File: config.mk
export PLATFORM = ihp-sg13g2
export DESIGN_NAME = uart_rx
export DESIGN_NICKNAME = d
export VERILOG_FILES = /design/src/rtl/uart_pkg.sv /design/src/rtl/uart_sync.sv /design/src/rtl/uart_rx.sv
export SDC_FILE = /design/constraint.sdc
export NUM_CORES = 1
export LEC_CHECK = 0
export ABC_AREA = 1
export CAP_MARGIN = 20
export CORE_MARGIN = 30
export CORE_UTILIZATION = 55
export DETAILED_ROUTE_END_ITERATION = 7
export DONT_BUFFER_PORTS = 1
export PLACE_DENSITY_LB_ADDON = 0.25
export SLEW_MARGIN = 40
export SYNTH_ARGS = -nofsm -noshare
export SYNTH_HDL_FRONTEND = slang
export SYNTH_SLANG_ARGS = --single-unit
File: constraint.sdc
create_clock -name clk -period 1.24 [get_ports clk]
set_input_delay 0.124 -clock clk [delete_from_list [all_inputs] [get_ports clk]]
set_output_delay 0.124 -clock clk [all_outputs]
set_load 0.005 [all_outputs]
File: src/rtl/uart_pkg.sv
// Shared UART definitions: receiver FSM states and baud arithmetic.
// Also reused by the transmitter.
package uart_pkg;

   typedef enum logic [1:0] {
      IDLE,
      START,
      DATA,
      STOP
   } rx_state_t;

   function automatic int cycles_per_bit(input int clock_freq,
                                         input int baud_rate);
      return (clock_freq + baud_rate / 2) / baud_rate;
   endfunction

endpackage

File: src/rtl/uart_sync.sv
// Multi-stage flop synchronizer for an asynchronous single-bit input.
// Flops come out of reset at a chosen idle level.
module uart_sync #(
   parameter int   STAGES      = 2,
   parameter logic RESET_VALUE = 1'b1
) (
   input  logic clk,
   input  logic rst_n,
   input  logic d,
   output logic q
);

   logic [STAGES-1:0] ff;

   always_ff @(posedge clk or negedge rst_n) begin
      if (!rst_n) begin
         ff <= {STAGES{RESET_VALUE}};
      end else begin
         ff[0] <= d;
         for (int i = 1; i < STAGES; i++) begin
            ff[i] <= ff[i-1];
         end
      end
   end

   assign q = ff[STAGES-1];

endmodule

File: src/rtl/uart_rx.sv
// UART receiver: mid-bit sampling, stop-bit check, one-deep output
// register with valid/ready handoff and overrun/frame-error pulses.
module uart_rx
   import uart_pkg::*;
#(
   parameter int DATA_WIDTH = 8,
   parameter int BAUD_RATE  = 9600,
   parameter int CLOCK_FREQ = 50_000_000,
   parameter int STOP_BITS  = 1
) (
   input  logic                  clk,
   input  logic                  rst_n,
   input  logic                  rx,
   output logic [DATA_WIDTH-1:0] data_out,
   output logic                  valid,
   input  logic                  ready,
   output logic                  frame_error,
   output logic                  overrun
);

   localparam int CYCLES_PER_BIT = cycles_per_bit(CLOCK_FREQ, BAUD_RATE);
   localparam int HALF_BIT       = CYCLES_PER_BIT / 2;
   localparam int CW             = $clog2(CYCLES_PER_BIT) + 1;
   localparam int BW             = $clog2(DATA_WIDTH) + 1;

   localparam logic [CW-1:0] HALF_LAST = CW'(HALF_BIT - 1);
   localparam logic [CW-1:0] BIT_LAST  = CW'(CYCLES_PER_BIT - 1);
   localparam logic [BW-1:0] DATA_LAST = BW'(DATA_WIDTH - 1);
   localparam logic [BW-1:0] STOP_LAST = BW'(STOP_BITS - 1);

   logic                  line;
   rx_state_t             state;
   logic [CW-1:0]         cnt;
   logic [BW-1:0]         bit_cnt;
   logic [DATA_WIDTH-1:0] shift;
   logic                  stop_bad;
   logic                  done;

   uart_sync #(
      .STAGES      (2),
      .RESET_VALUE (1'b1)
   ) u_sync (
      .clk   (clk),
      .rst_n (rst_n),
      .d     (rx),
      .q     (line)
   );

   always_ff @(posedge clk or negedge rst_n) begin
      if (!rst_n) begin
         state       <= IDLE;
         cnt         <= '0;
         bit_cnt     <= '0;
         shift       <= '0;
         stop_bad    <= 1'b0;
         done        <= 1'b0;
         data_out    <= '0;
         valid       <= 1'b0;
         frame_error <= 1'b0;
         overrun     <= 1'b0;
      end else begin
         frame_error <= 1'b0;
         overrun     <= 1'b0;
         done        <= 1'b0;

         // A finished frame lands one cycle after its last stop sample.
         if (done) begin
            if (!valid || ready) begin
               data_out <= shift;
               valid    <= 1'b1;
            end else begin
               overrun <= 1'b1;
            end
         end else if (valid && ready) begin
            valid <= 1'b0;
         end

         unique case (state)
            IDLE: begin
               cnt      <= '0;
               bit_cnt  <= '0;
               stop_bad <= 1'b0;
               if (!line) begin
                  state <= START;
               end
            end
            START: begin
               if (cnt == HALF_LAST) begin
                  cnt   <= '0;
                  state <= line ? IDLE : DATA;
               end else begin
                  cnt <= cnt + CW'(1);
               end
            end
            DATA: begin
               if (cnt == BIT_LAST) begin
                  cnt   <= '0;
                  shift <= {line, shift[DATA_WIDTH-1:1]};
                  if (bit_cnt == DATA_LAST) begin
                     bit_cnt <= '0;
                     state   <= STOP;
                  end else begin
                     bit_cnt <= bit_cnt + BW'(1);
                  end
               end else begin
                  cnt <= cnt + CW'(1);
               end
            end
            STOP: begin
               if (cnt == BIT_LAST) begin
                  cnt <= '0;
                  if (bit_cnt == STOP_LAST) begin
                     bit_cnt <= '0;
                     state   <= IDLE;
                     if (stop_bad || !line) begin
                        frame_error <= 1'b1;
                     end else begin
                        done <= 1'b1;
                     end
                  end else begin
                     bit_cnt  <= bit_cnt + BW'(1);
                     stop_bad <= stop_bad | ~line;
                  end
               end else begin
                  cnt <= cnt + CW'(1);
               end
            end
            default: state <= IDLE;
         endcase
      end
   end

endmodule
### Word-level counts from Yosys, hierarchy flattened

Index checks and enable logic that the tools add are counted.

* bits in registers: 43
* latch bits: 0
* RAM bits: 0
* bits in read-only memories: 0
* input port bits: 4
* output and inout port bits: 11
* memories kept: 0

* add/subtract/negate cells: 2
* multipliers: 0
* div/mod/pow operators: 0
* $lt $le $gt $ge: 0
* eq/ne operators: 14
* shift-type cells: 0
* mux-type cells: 32
* bitwise gates (word level): 2
* reductions and logical operators: 17

Operator list (count)
* case mux 14 bit (3 select lines): 1
* two-way mux 14 bit: 2
* two-way mux 4 bit: 4
* two-way mux 1 bit: 15
* adder 14 x 1 -> 14 bit, second input constant: 1
* == test 14 x 12 -> 1 bit, second input constant: 1
* == test 14 x 13 -> 1 bit, second input constant: 1
* two-way mux 2 bit: 7
* != test 2 bit, second input constant: 7
* case mux 4 bit (3 select lines): 1
* case mux 2 bit (4 select lines): 1
* AND reduction 2 bit: 3
* AND reduction 3 bit: 2
* AND reduction 6 bit: 1
* adder 4 x 1 -> 4 bit, second input constant: 1
* == test 2 bit, second input constant: 2
* == test 4 x 3 -> 1 bit, second input constant: 1
* zero test 4 bit: 1
* nonzero test 2 bit: 2
* nonzero test 3 bit: 1
* == test 2 x 1 -> 1 bit, second input constant: 1
* zero test 1 bit: 2
* zero test 2 bit: 1
* logical OR 1 bit: 2
* 6 further kinds: 6

### Longest topological paths before layout

Gate-level depths: netlist of run 1.

* word-level depth: 6
* mapped depth: 10
* gate-level depth less buffers: 10

### Hierarchy

A second synthesis of run 1 with hierarchy kept.

* cell total of the unflattened synthesis: 210
* area, all modules: 3456.4 um^2

By module, submodules not included
* uart_rx: times used 1, cells an instance 206, area each 3343.9 um^2, sequential area each 2008.5 um^2
* uart_sync: times used 1, cells an instance 4, area each 112.5 um^2, sequential area each 98.0 um^2

### Least setup slack after synthesis of run 1

Ideal clock, no wire load.

* kind: register to register
* start: reg cnt[0]
* end: reg cnt[13]
* setup time: 119 ps
* arrival time: 1079 ps
* data required time: 1121 ps
* path slack: 42 ps
* cell stages (with the launch flop): 10
* path buffers: 0
* period minus slack after synthesis: 1198 ps
* cells stage by stage: dfrbpq_1 -> nand2_2 -> nor3_2 -> nand3_1 -> nor3_2 -> nand3_1 -> nor3_2 -> nand2_2 -> nand2_2 -> nor2b_2

* word-level cells in the longest chain between the ends: 3
* elaborated cells on any way between the ends: 6
* classes of those cells: 1 x add/sub; 2 x eq/ne; 3 x mux

RTL lines
* start: declaration: line uart_rx.sv:33 `logic [CW-1:0] cnt;`
* start signal: assignment: line uart_rx.sv:92 `cnt <= cnt + CW'(1);`
* start signal: assignment: line uart_rx.sv:106 `cnt <= cnt + CW'(1);`
* start signal: assignment: line uart_rx.sv:125 `cnt <= cnt + CW'(1);`
* adder 14 x 1 -> 14 bit (tied with other cells): line uart_rx.sv:92, uart_rx.sv:106, uart_rx.sv:125
* two-way mux 14 bit (on tied branches): line uart_rx.sv:88, uart_rx.sv:96, uart_rx.sv:110
* case mux 14 bit (3 select lines) (*): line uart_rx.sv:78 `unique case (state)`

Mark *: on every way between the ends. The rest lies on a longest branch, timed or not.
A chain may end at the register's enable or synchronous reset.

### Worst setup path in the final report of run 1

* start: reg cnt[1]
* end: reg cnt[11]

The elaborated chain is that of the path after synthesis.

==> summary.txt, run 1 <==
run status - finished, violations left
failing checks - negative hold slack, max-fanout violations
Final Cell Area - 0.00401 sq mm
Seq/Total Area, Yosys - 60.4%
Hold WS - -2.19 ps
Nets - 261
Max-slew headroom - 89.1%
CP Max Fanout - 3
initial antenna violation count - 0
XOR/XNOR share of the synthesized area - 0%
flops & latches, synth - 43
startpoint types - flip-flop
GPL Wtd Cong - 0.490
Ant. Diodes - 0
required time worst endpoint - 1340 ps
# setup viols final - 0
TritonCTS clock tree - built
share of the synthesized area in the top cell type - 60.4%
Mean Syn Cell Area - 16.2 sq um
Total Die Area - 0.0195 sq mm
footprint of the multi-input gates - 0.00123 sq mm
Slew @ Worst Pin - 274 ps
kind of critical path - reg2reg
H-tree levels - 3
clock root buffer - buf_4
GRT overflow - 0
Mapped Area - 0.00349 sq mm
maximum vdd drop - 10.1 mV
setup TNS - 0 ps
Die X - 140 um
Reg area - 0.00211 sq mm
GRT Resource Usage Total - 3.85%
top post-synthesis cells by area - dfrbpq_1 60%, nand2_1 7.3%, o21ai_1 7.0%, inv_1 5.5%, nor2_1 5.0%
Routed Metal4 length - 128 um
final max-slew violation count - 0
first-pass GRT wire length - 8700 um
CP endpoint kind - flip-flop
Final Cycle Share - 98.0%
Static Leak - 156 nW
Post-Place Cell Area - 0.00361 sq mm
filler cell count - 340
largest net degree at the start of global routing - 44
Yosys top cell by area - dfrbpq_1
drt initial violations - 58
CP Data Arrival Time - 1320 ps
FF-to-FF Start - cnt[1]
Well Taps - 0
Num CTS Buffers - 9
IO Port Bufs - 0
WL final - 5380 um
post-synthesis instance total - 215
Metal3 wire length - 2340 um
HPWL after detailed placement - 3780 um
Clk Latency, worst-skew pair - 220 ps
First-pass DRT Iterations - 4
IO Count - 15
CTS Buffer Depth - 2
mux cell area share after synthesis - 0.520%
RSZ-0062 raised after global routing - yes
Residual DRC - 0
post-synthesis compound-gate area fraction - 8.79%
Worst Hold Class - in2async
Antenna Nets Post-Route - 0
largest family of logic cells by synthesized area - simple AND/OR/NAND/NOR gates
row count - 21
syn nets - 219
Avg Vias per Cell - 6.03
Max-Cap Viols - 0
die height - 140 um
clock-pin slew on the worst setup and hold paths - 50 ps
Hold Violations, Final - 5
min Tclk post-route - 1210 ps
Simple-Gate Fraction of Synth Area - 24.0%
initial core utilization - 55.5%
warnings from Yosys - 1
max-fanout violation count - 1
routed vias - 1568
max frequency - 0.823 GHz
clock skew - 5.20 ps
CTS sink count - 43
WL Metal2 - 2900 um
power per cell area - 766 mW/mm^2
critical path launch point - cnt[1]
vias in the first global route - 1502
Layout area overhead - 14.8%
post-place setup slack - -16.8 ps
Placeable Area - 0.00629 sq mm
distinct cell type count after synthesis - 21
layout cell share with drive strength beyond 1 - 15.0%
WL/cell - 20.7 um
slack of the critical path - 25.0 ps
synth_stat cells:
cell / number
dfrbpq_1: 43
inv_1: 35
nand2_1: 35
o21ai_1: 27
nor2_1: 24
nor3_1: 13
nand3_1: 6
nand2_2: 4
nand4_1: 4
nor4_1: 4
a21oi_1: 3
buf_1: 3
nor3_2: 3
a22oi_1: 2
nand2b_1: 2
nor2b_1: 2
a21o_1: 1
and2_1: 1
inv_2: 1
mux2_1: 1
nor2b_2: 1
cell families (layout without fill, tap and decap cells):
family                 after synthesis  after routing
and+or+nand+nor                     99             99
DFF                                 43             43
buffers and inverters               39             84
AOI/OAI and AO/OA                   33             33
muxes                                1              1
timing repair:
item | in CTS | in global routing
setup buffers | 7 | 6
setup endpoints to repair | 2 | 21
hold buffers | 1 | 3
pin swaps | 3 | 8
gates resized for setup | 2 | 16
endpoints found under the hold margin | 1 | 10
critical path, cell delays in order (launching register included):
cell and delay (ps):
dfrbpq_2 190, nand2_2 70, nor3_2 110, nand3_1 120
nor3_2 100, nand3_1 130, buf_1 100, buf_2 80
nor2_2 90, nor2_2 50, nor3_2 60
registers in the layout, summed over array words and instances, names as in the netlist:
signal       cells
u_sync.ff        2
state            2
valid            1
data_out         8
shift            8
overrun          1
cnt             14
stop_bad         1
done             1
frame_error      1
bit_cnt          4
placed cells by master, fill, tap and decap left out, types with 3 or more instances in the layout:
cell,count
dfrbpq_1,40
a21oi_1,3
inv_2,3
buf_1,25
dlygate4sd3_1,4
buf_2,3
nand4_1,4
inv_1,38
nand2_2,4
dfrbpq_2,3
nor2_1,20
nor3_2,7
o21ai_1,27
nor2_2,4
nand2_1,35
buf_4,11
nor3_1,9
nand3_1,6
metal layers:
metal	up-vias	global-route usage, %	share of wire, %
Metal1	820	-	-
Metal2	711	9.73	54
Metal3	35	6.09	44
Metal4	2	0	2.4
Metal5	-	0	0.22
final timing paths:
check / to / depth (start not counted) / slack (ps)
max: cnt[11] / 10 / 30
min: cnt[10] / 0 / -2
max reg2reg: cnt[11] / 10 / 30
min reg2reg: u_sync.ff[1] / 0 / 210
max in group asynchronous: overrun / 1 / 600
min in group clk: overrun / 2 / 40
power by group:
| group | total (mW) | internal, mW | switching, mW |
|---|---|---|---|
| Clock | 0.587 | 0.279 | 0.308 |
| Sequential | 2.07 | 2.01 | 0.0556 |
| Combinational | 0.415 | 0.149 | 0.267 |
area by class of cell:
type | count | share of cell area [%]
inverter | 36 | 5.03
sequential | 43 | 52.7
timing repair buffer | 34 | 7.56
clock inverter | 5 | 0.679
multi-input combinational | 133 | 30.8
clock buffer | 9 | 3.26
per-stage QoR:
step / std cells / hold slack, ps / power (mW) / util, %
finish: 260 / -2.19 / 3.07 / 63.7
floorplan: 215 / 175 / 2.32 / -
global route: 260 / -1.02 / 3.18 / 63.7
CTS: 252 / 12.8 / 3.04 / 61.0
global placement: 230 / 175 / 2.44 / 57.4
detailed placement: 230 / 177 / 2.46 / 57.4
(Power assumes the default switching activity.)
==> run 2: changes to the inputs <==
- CELL_PAD_IN_SITES_DETAIL_PLACEMENT: default -> 2
- CELL_PAD_IN_SITES_GLOBAL_PLACEMENT: default -> 2
- CORE_UTILIZATION: 55 -> 37
- PLACE_DENSITY: default -> 0.87
- PLACE_DENSITY_LB_ADDON: 0.25 -> default
==> run 2 against run 1 <==
  * Die area grew 27%
  * Sequential power about the same
  * The run ends with negative hold slack, negative setup slack unresolved
  * Via count is 0.45% lower
  * Maximum frequency is 6.6% lower
  * Routed wire length grew 30%
  * Flip-flop and latch count is the same
==> summary.txt, run 2 (same netlist as run 1, synthesis figures left out) <==
run status - finished, violations left
failing checks - negative hold slack, negative setup slack
WL final - 7000 um
CTS Buffer Depth - 2
footprint of the multi-input gates - 0.00123 sq mm
Gate power share - 16.8%
# setup viols final - 2
slack of the critical path - -61.4 ps
GPL Wtd Cong - 0.467
Max-slew headroom - 90.5%
CP Data Arrival Time - 1410 ps
layout cell share with drive strength beyond 1 - 15.8%
Total Die Area - 0.0247 sq mm
Die X - 157 um
most common cell after layout, fill and taps aside - dfrbpq_1
required time worst endpoint - 1350 ps
GRT overflow - 0
Nets - 261
IO Port Bufs - 0
setup TNS - -66.4 ps
Final Cycle Share - 105%
CP Max Fanout - 4
filler cell count - 602
clock root buffer - buf_4
drt initial violations - 84
WL Metal2 - 4200 um
Ant. Diodes - 0
routed vias - 1561
CP endpoint kind - flip-flop
HPWL after detailed placement - 4600 um
Net Sw Frac - 21.8%
Placeable Area - 0.00912 sq mm
Residual DRC - 0
Slew @ Worst Pin - 237 ps
max frequency - 0.768 GHz
clock skew - 6.80 ps
Routed Metal4 length - 36 um
vias in the first global route - 1665
TritonCTS clock tree - built
post-place setup slack - -56.3 ps
First-pass DRT Iterations - 4
maximum vdd drop - 4.91 mV
row count - 25
Metal3 wire length - 2760 um
startpoint types - flip-flop
CTS sink count - 43
H-tree levels - 3
Psw - 0.699 mW
initial core utilization - 38.3%
Static Leak - 329 nW
clock-pin slew on the worst setup and hold paths - 50 ps
Well Taps - 0
IO Count - 15
Max-Cap Viols - 0
top flop regs - cnt x14, data_out x8, shift x8
die height - 157 um
WL/cell - 26.9 um
kind of critical path - reg2reg
initial antenna violation count - 0
Avg Vias per Cell - 6.00
Worst Hold Class - in2async
Hold Violations, Final - 3
Int Pwr - 2.51 mW
Layout area overhead - 15.0%
GRT Resource Usage Total - 3.78%
Seq pwr share - 64.5%
Clock power frac - 18.7%
max-fanout violation count - 0
power per cell area - 800 mW/mm^2
first-pass GRT wire length - 10400 um
largest net degree at the start of global routing - 44
Num CTS Buffers - 9
final max-slew violation count - 0
RSZ-0062 raised after global routing - yes
min Tclk post-route - 1300 ps
most frequent cells in the layout - 40 x dfrbpq_1, 37 x inv_1, 33 x nand2_1
Reg area - 0.00211 sq mm
Clk Latency, worst-skew pair - 230 ps
Hold WS - -3.88 ps
Most flops, register - cnt
Largest register FFs - 14
R2R Setup Slk - -60 ps
Antenna Nets Post-Route - 0
==> run 2: cell count changes in the layout (fill, tap and decap cells not counted) <==
cell,previous run,this run
buf_1,25,28
buf_2,3,1
buf_8,0,2
dlygate4sd3_1,4,1
inv_1,38,37
inv_4,0,1
nand2_1,35,33
nand2_2,4,6
nor3_1,9,10
nor3_2,7,6
==> run 2: metal layers <==
metal,vias up,part of all wire [%],GRT usage [%]
Metal1,819,-,-
Metal2,732,60,9.90
Metal3,10,39,5.70
Metal4,0,0.51,0
Metal5,-,0,0
==> run 2: path summary, 6_finish.rpt <==
check                        startpoint  depth (start not counted)      endpoint
min                               rst_n                          0    bit_cnt[2]
min in group clk                  ready                          2       overrun
max reg2reg                      cnt[2]                          9       cnt[13]
max in group asynchronous         rst_n                          0        cnt[0]
min reg2reg                u_sync.ff[0]                          0  u_sync.ff[1]
max                              cnt[2]                          9       cnt[13]
==> run 2: timing repair <==
action / 4_1_cts / 5_1_grt
gates resized for setup: 4 / 22
endpoints found under the setup margin: 12 / 20
hold buffers: 1 / 0
hold endpoints to repair: 1 / 0
pin swaps: 0 / 8
setup buffers: 0 / 13
==> run 2: stage by stage <==
stage / power [mW] / utilization (%) / cell area [sq um] / instances / hold WS [ps]
global placement: 2.46 / 39.7 / 3620 / 232 / 177
floorplan: 2.32 / - / 3490 / 215 / 175
finish: 3.21 / 44.0 / 4010 / 260 / -3.88
CTS: 3.08 / 41.8 / 3810 / 247 / 15.1
detailed placement: 2.48 / 39.7 / 3620 / 232 / 177
global route: 3.35 / 44.0 / 4010 / 260 / 9.16
==> run 2: critical path, cell delays in order, from the launching register on <==
cell and delay, ps:
dfrbpq_2 200, inv_2 50, nor3_2 120, nand3_1 130
nor3_2 110, nand3_1 160, nor3_2 190, nand2_2 90
nand2_2 40, nor2b_2 90
==> run 2: power by group through the flow <==
stage / sequential [mW] / combinational, mW / clock [mW]
2_1_floorplan: 2.07 / 0.253 / 0
3_3_place_gp: 2.08 / 0.375 / 0
3_5_place_dp: 2.09 / 0.394 / 0
4_1_cts: 2.07 / 0.399 / 0.620
5_1_grt: 2.07 / 0.601 / 0.675
6_report: 2.07 / 0.541 / 0.601
==> run 2: layout make-up <==
cell class | count | area share [%]
multi-input combinational | 133 | 30.7
clock inverter | 5 | 0.678
sequential | 43 | 52.6
timing repair buffer | 34 | 7.59
clock buffer | 9 | 3.25
inverter | 36 | 5.15
==> run 3: changes to the inputs <==
- CORE_UTILIZATION: 37 -> 38
- CTS_BUF_LIST: default -> sg13g2_buf_8
- PLACE_DENSITY: 0.87 -> 0.88
==> run 3 against run 2 <==
  * The flow now finishes without violations
  * Final area grew 1.3%
  * Cell count grew 0.38%
  * Worst setup slack gained 62 ps
  * Via count is essentially flat
  * Routed wire length shrank 2.5%
  * Count of clock-buffer cells in the layout is the same
  * Power grew 8.4%
  * Register-to-register slack gained 60 ps
  * Largest power group unchanged
  * Highest routed layer unchanged
==> summary.txt, run 3 (same netlist as run 1, synthesis figures left out) <==
run status - complete, no violations
CP endpoint kind - flip-flop
Clk Latency, worst-skew pair - 170 ps
largest net degree at the start of global routing - 44
power per cell area - 857 mW/mm^2
vias in the first global route - 1686
Ant. Diodes - 0
filler cell count - 591
R2R Setup Slk - 0.3 ps
Placeable Area - 0.00903 sq mm
Hold Violations, Final - 0
RSZ-0062 raised after global routing - yes
footprint of the multi-input gates - 0.00122 sq mm
TritonCTS clock tree - built
WL Metal2 - 4100 um
post-place setup slack - -88.7 ps
required time worst endpoint - 1290 ps
min Tclk post-route - 1240 ps
Slew @ Worst Pin - 216 ps
Largest register FFs - 14
Hold WS - 55.5 ps
Die X - 156 um
setup TNS - 0 ps
GRT overflow - 0
layout cell share with drive strength beyond 1 - 16.9%
Avg Vias per Cell - 5.98
H-tree levels - 3
Final Cycle Share - 100%
First-pass DRT Iterations - 4
Worst Hold Class - in2async
fin util - 45.0%
Routed Metal4 length - 89 um
clock-pin slew on the worst setup and hold paths - 30 ps
Max-Cap Viols - 0
Metal3 wire length - 2640 um
top flop regs - cnt x14, data_out x8, shift x8
IO Port Bufs - 0
clock root buffer - buf_8
IO Count - 15
Reg area - 0.00212 sq mm
WL final - 6830 um
initial antenna violation count - 0
most frequent cells in the layout - 38 x dfrbpq_1, 37 x inv_1, 32 x nand2_1
kind of critical path - reg2reg
Net Sw Frac - 21.1%
HPWL after detailed placement - 4690 um
most common cell after layout, fill and taps aside - dfrbpq_1
maximum vdd drop - 9.57 mV
Residual DRC - 0
Int Pwr - 2.75 mW
Max-slew headroom - 91.4%
final max-slew violation count - 0
GRT Resource Usage Total - 4.01%
# setup viols final - 0
CP Data Arrival Time - 1290 ps
startpoint types - flip-flop
max frequency - 0.807 GHz
Nets - 262
CTS Buffer Depth - 2
die height - 156 um
WL/cell - 26.1 um
first-pass GRT wire length - 10900 um
initial core utilization - 38.7%
Seq pwr share - 59.8%
Total Die Area - 0.0243 sq mm
Well Taps - 0
CTS sink count - 43
Most flops, register - cnt
Num CTS Buffers - 9
slack of the critical path - 0.261 ps
Clock power frac - 26.1%
Psw - 0.733 mW
Layout area overhead - 16.5%
row count - 25
max-fanout violation count - 0
drt initial violations - 55
GPL Wtd Cong - 0.467
routed vias - 1562
Static Leak - 322 nW
Antenna Nets Post-Route - 0
CP Max Fanout - 4
Gate power share - 14.0%
clock skew - 3.29 ps
## run 3: changes by cell type in the layout (fill, tap and decap cells not counted), sizes merged
cell | previous run | this run
buf | 42 | 43
## run 3: path summary, 6_finish.rpt
kind,start,cells after the start,endpoint
setup reg to reg,cnt[0],9,cnt[13]
hold reg to reg,u_sync.ff[0],0,u_sync.ff[1]
hold / removal,rst_n,0,cnt[11]
min in group clk,ready,2,overrun
max in group asynchronous,rst_n,0,bit_cnt[0]
setup / recovery,cnt[0],9,cnt[13]
## run 3: worst max-delay path: stages, from the launching register on
cell and delay [ps]:
dfrbpq_2 190, nand2_2 80, nor3_2 100, nand3_1 130, nor3_2 100, nand3_1 120
nor3_2 170, nand2_2 90, nand2_2 40, nor2b_2 90
## run 3: layout make-up
| class | instances | area share (%) |
|---|---|---|
| Sequential cell | 43 | 52.1 |
| Multi-Input combinational cell | 133 | 30.1 |
| Timing Repair Buffer | 35 | 6.92 |
| Clock buffer | 9 | 5.22 |
| Inverter | 36 | 5.00 |
| Clock inverter | 5 | 0.670 |
## run 3: power groups by stage
stage | Clock, mW | Sequential, mW | Combinational [mW]
after floorplan | 0 | 2.07 | 0.253
after global placement | 0 | 2.08 | 0.401
after detailed placement | 0 | 2.09 | 0.420
after CTS | 0.932 | 2.08 | 0.431
after global routing | 0.987 | 2.09 | 0.538
final | 0.909 | 2.08 | 0.488
## run 3: repair_timing
| item | 4_1_cts | 5_1_grt |
|---|---|---|
| resized for setup | 5 | 18 |
| endpoints found under the hold margin | 1 | 0 |
| setup buffers | 5 | 11 |
| pin swaps | 0 | 8 |
| endpoints found under the setup margin | 19 | 21 |
| hold buffers | 1 | 0 |
## run 3: metal layers
metal / vias up / share of wire [%] / global-route usage, %
Metal5: - / 0 / 0
Metal2: 737 / 60 / 11.0
Metal1: 817 / - / -
Metal4: 0 / 1.3 / 0
Metal3: 8 / 39 / 5.63
## run 3: stage by stage
stage          std cells  power, mW  instance area, sq um
6_report             261       3.48                  4060
5_1_grt              261       3.62                  4060
4_1_cts              252       3.44                  3940
3_5_place_dp         232       2.51                  3620
3_3_place_gp         232       2.48                  3620
2_1_floorplan        215       2.32                  3490
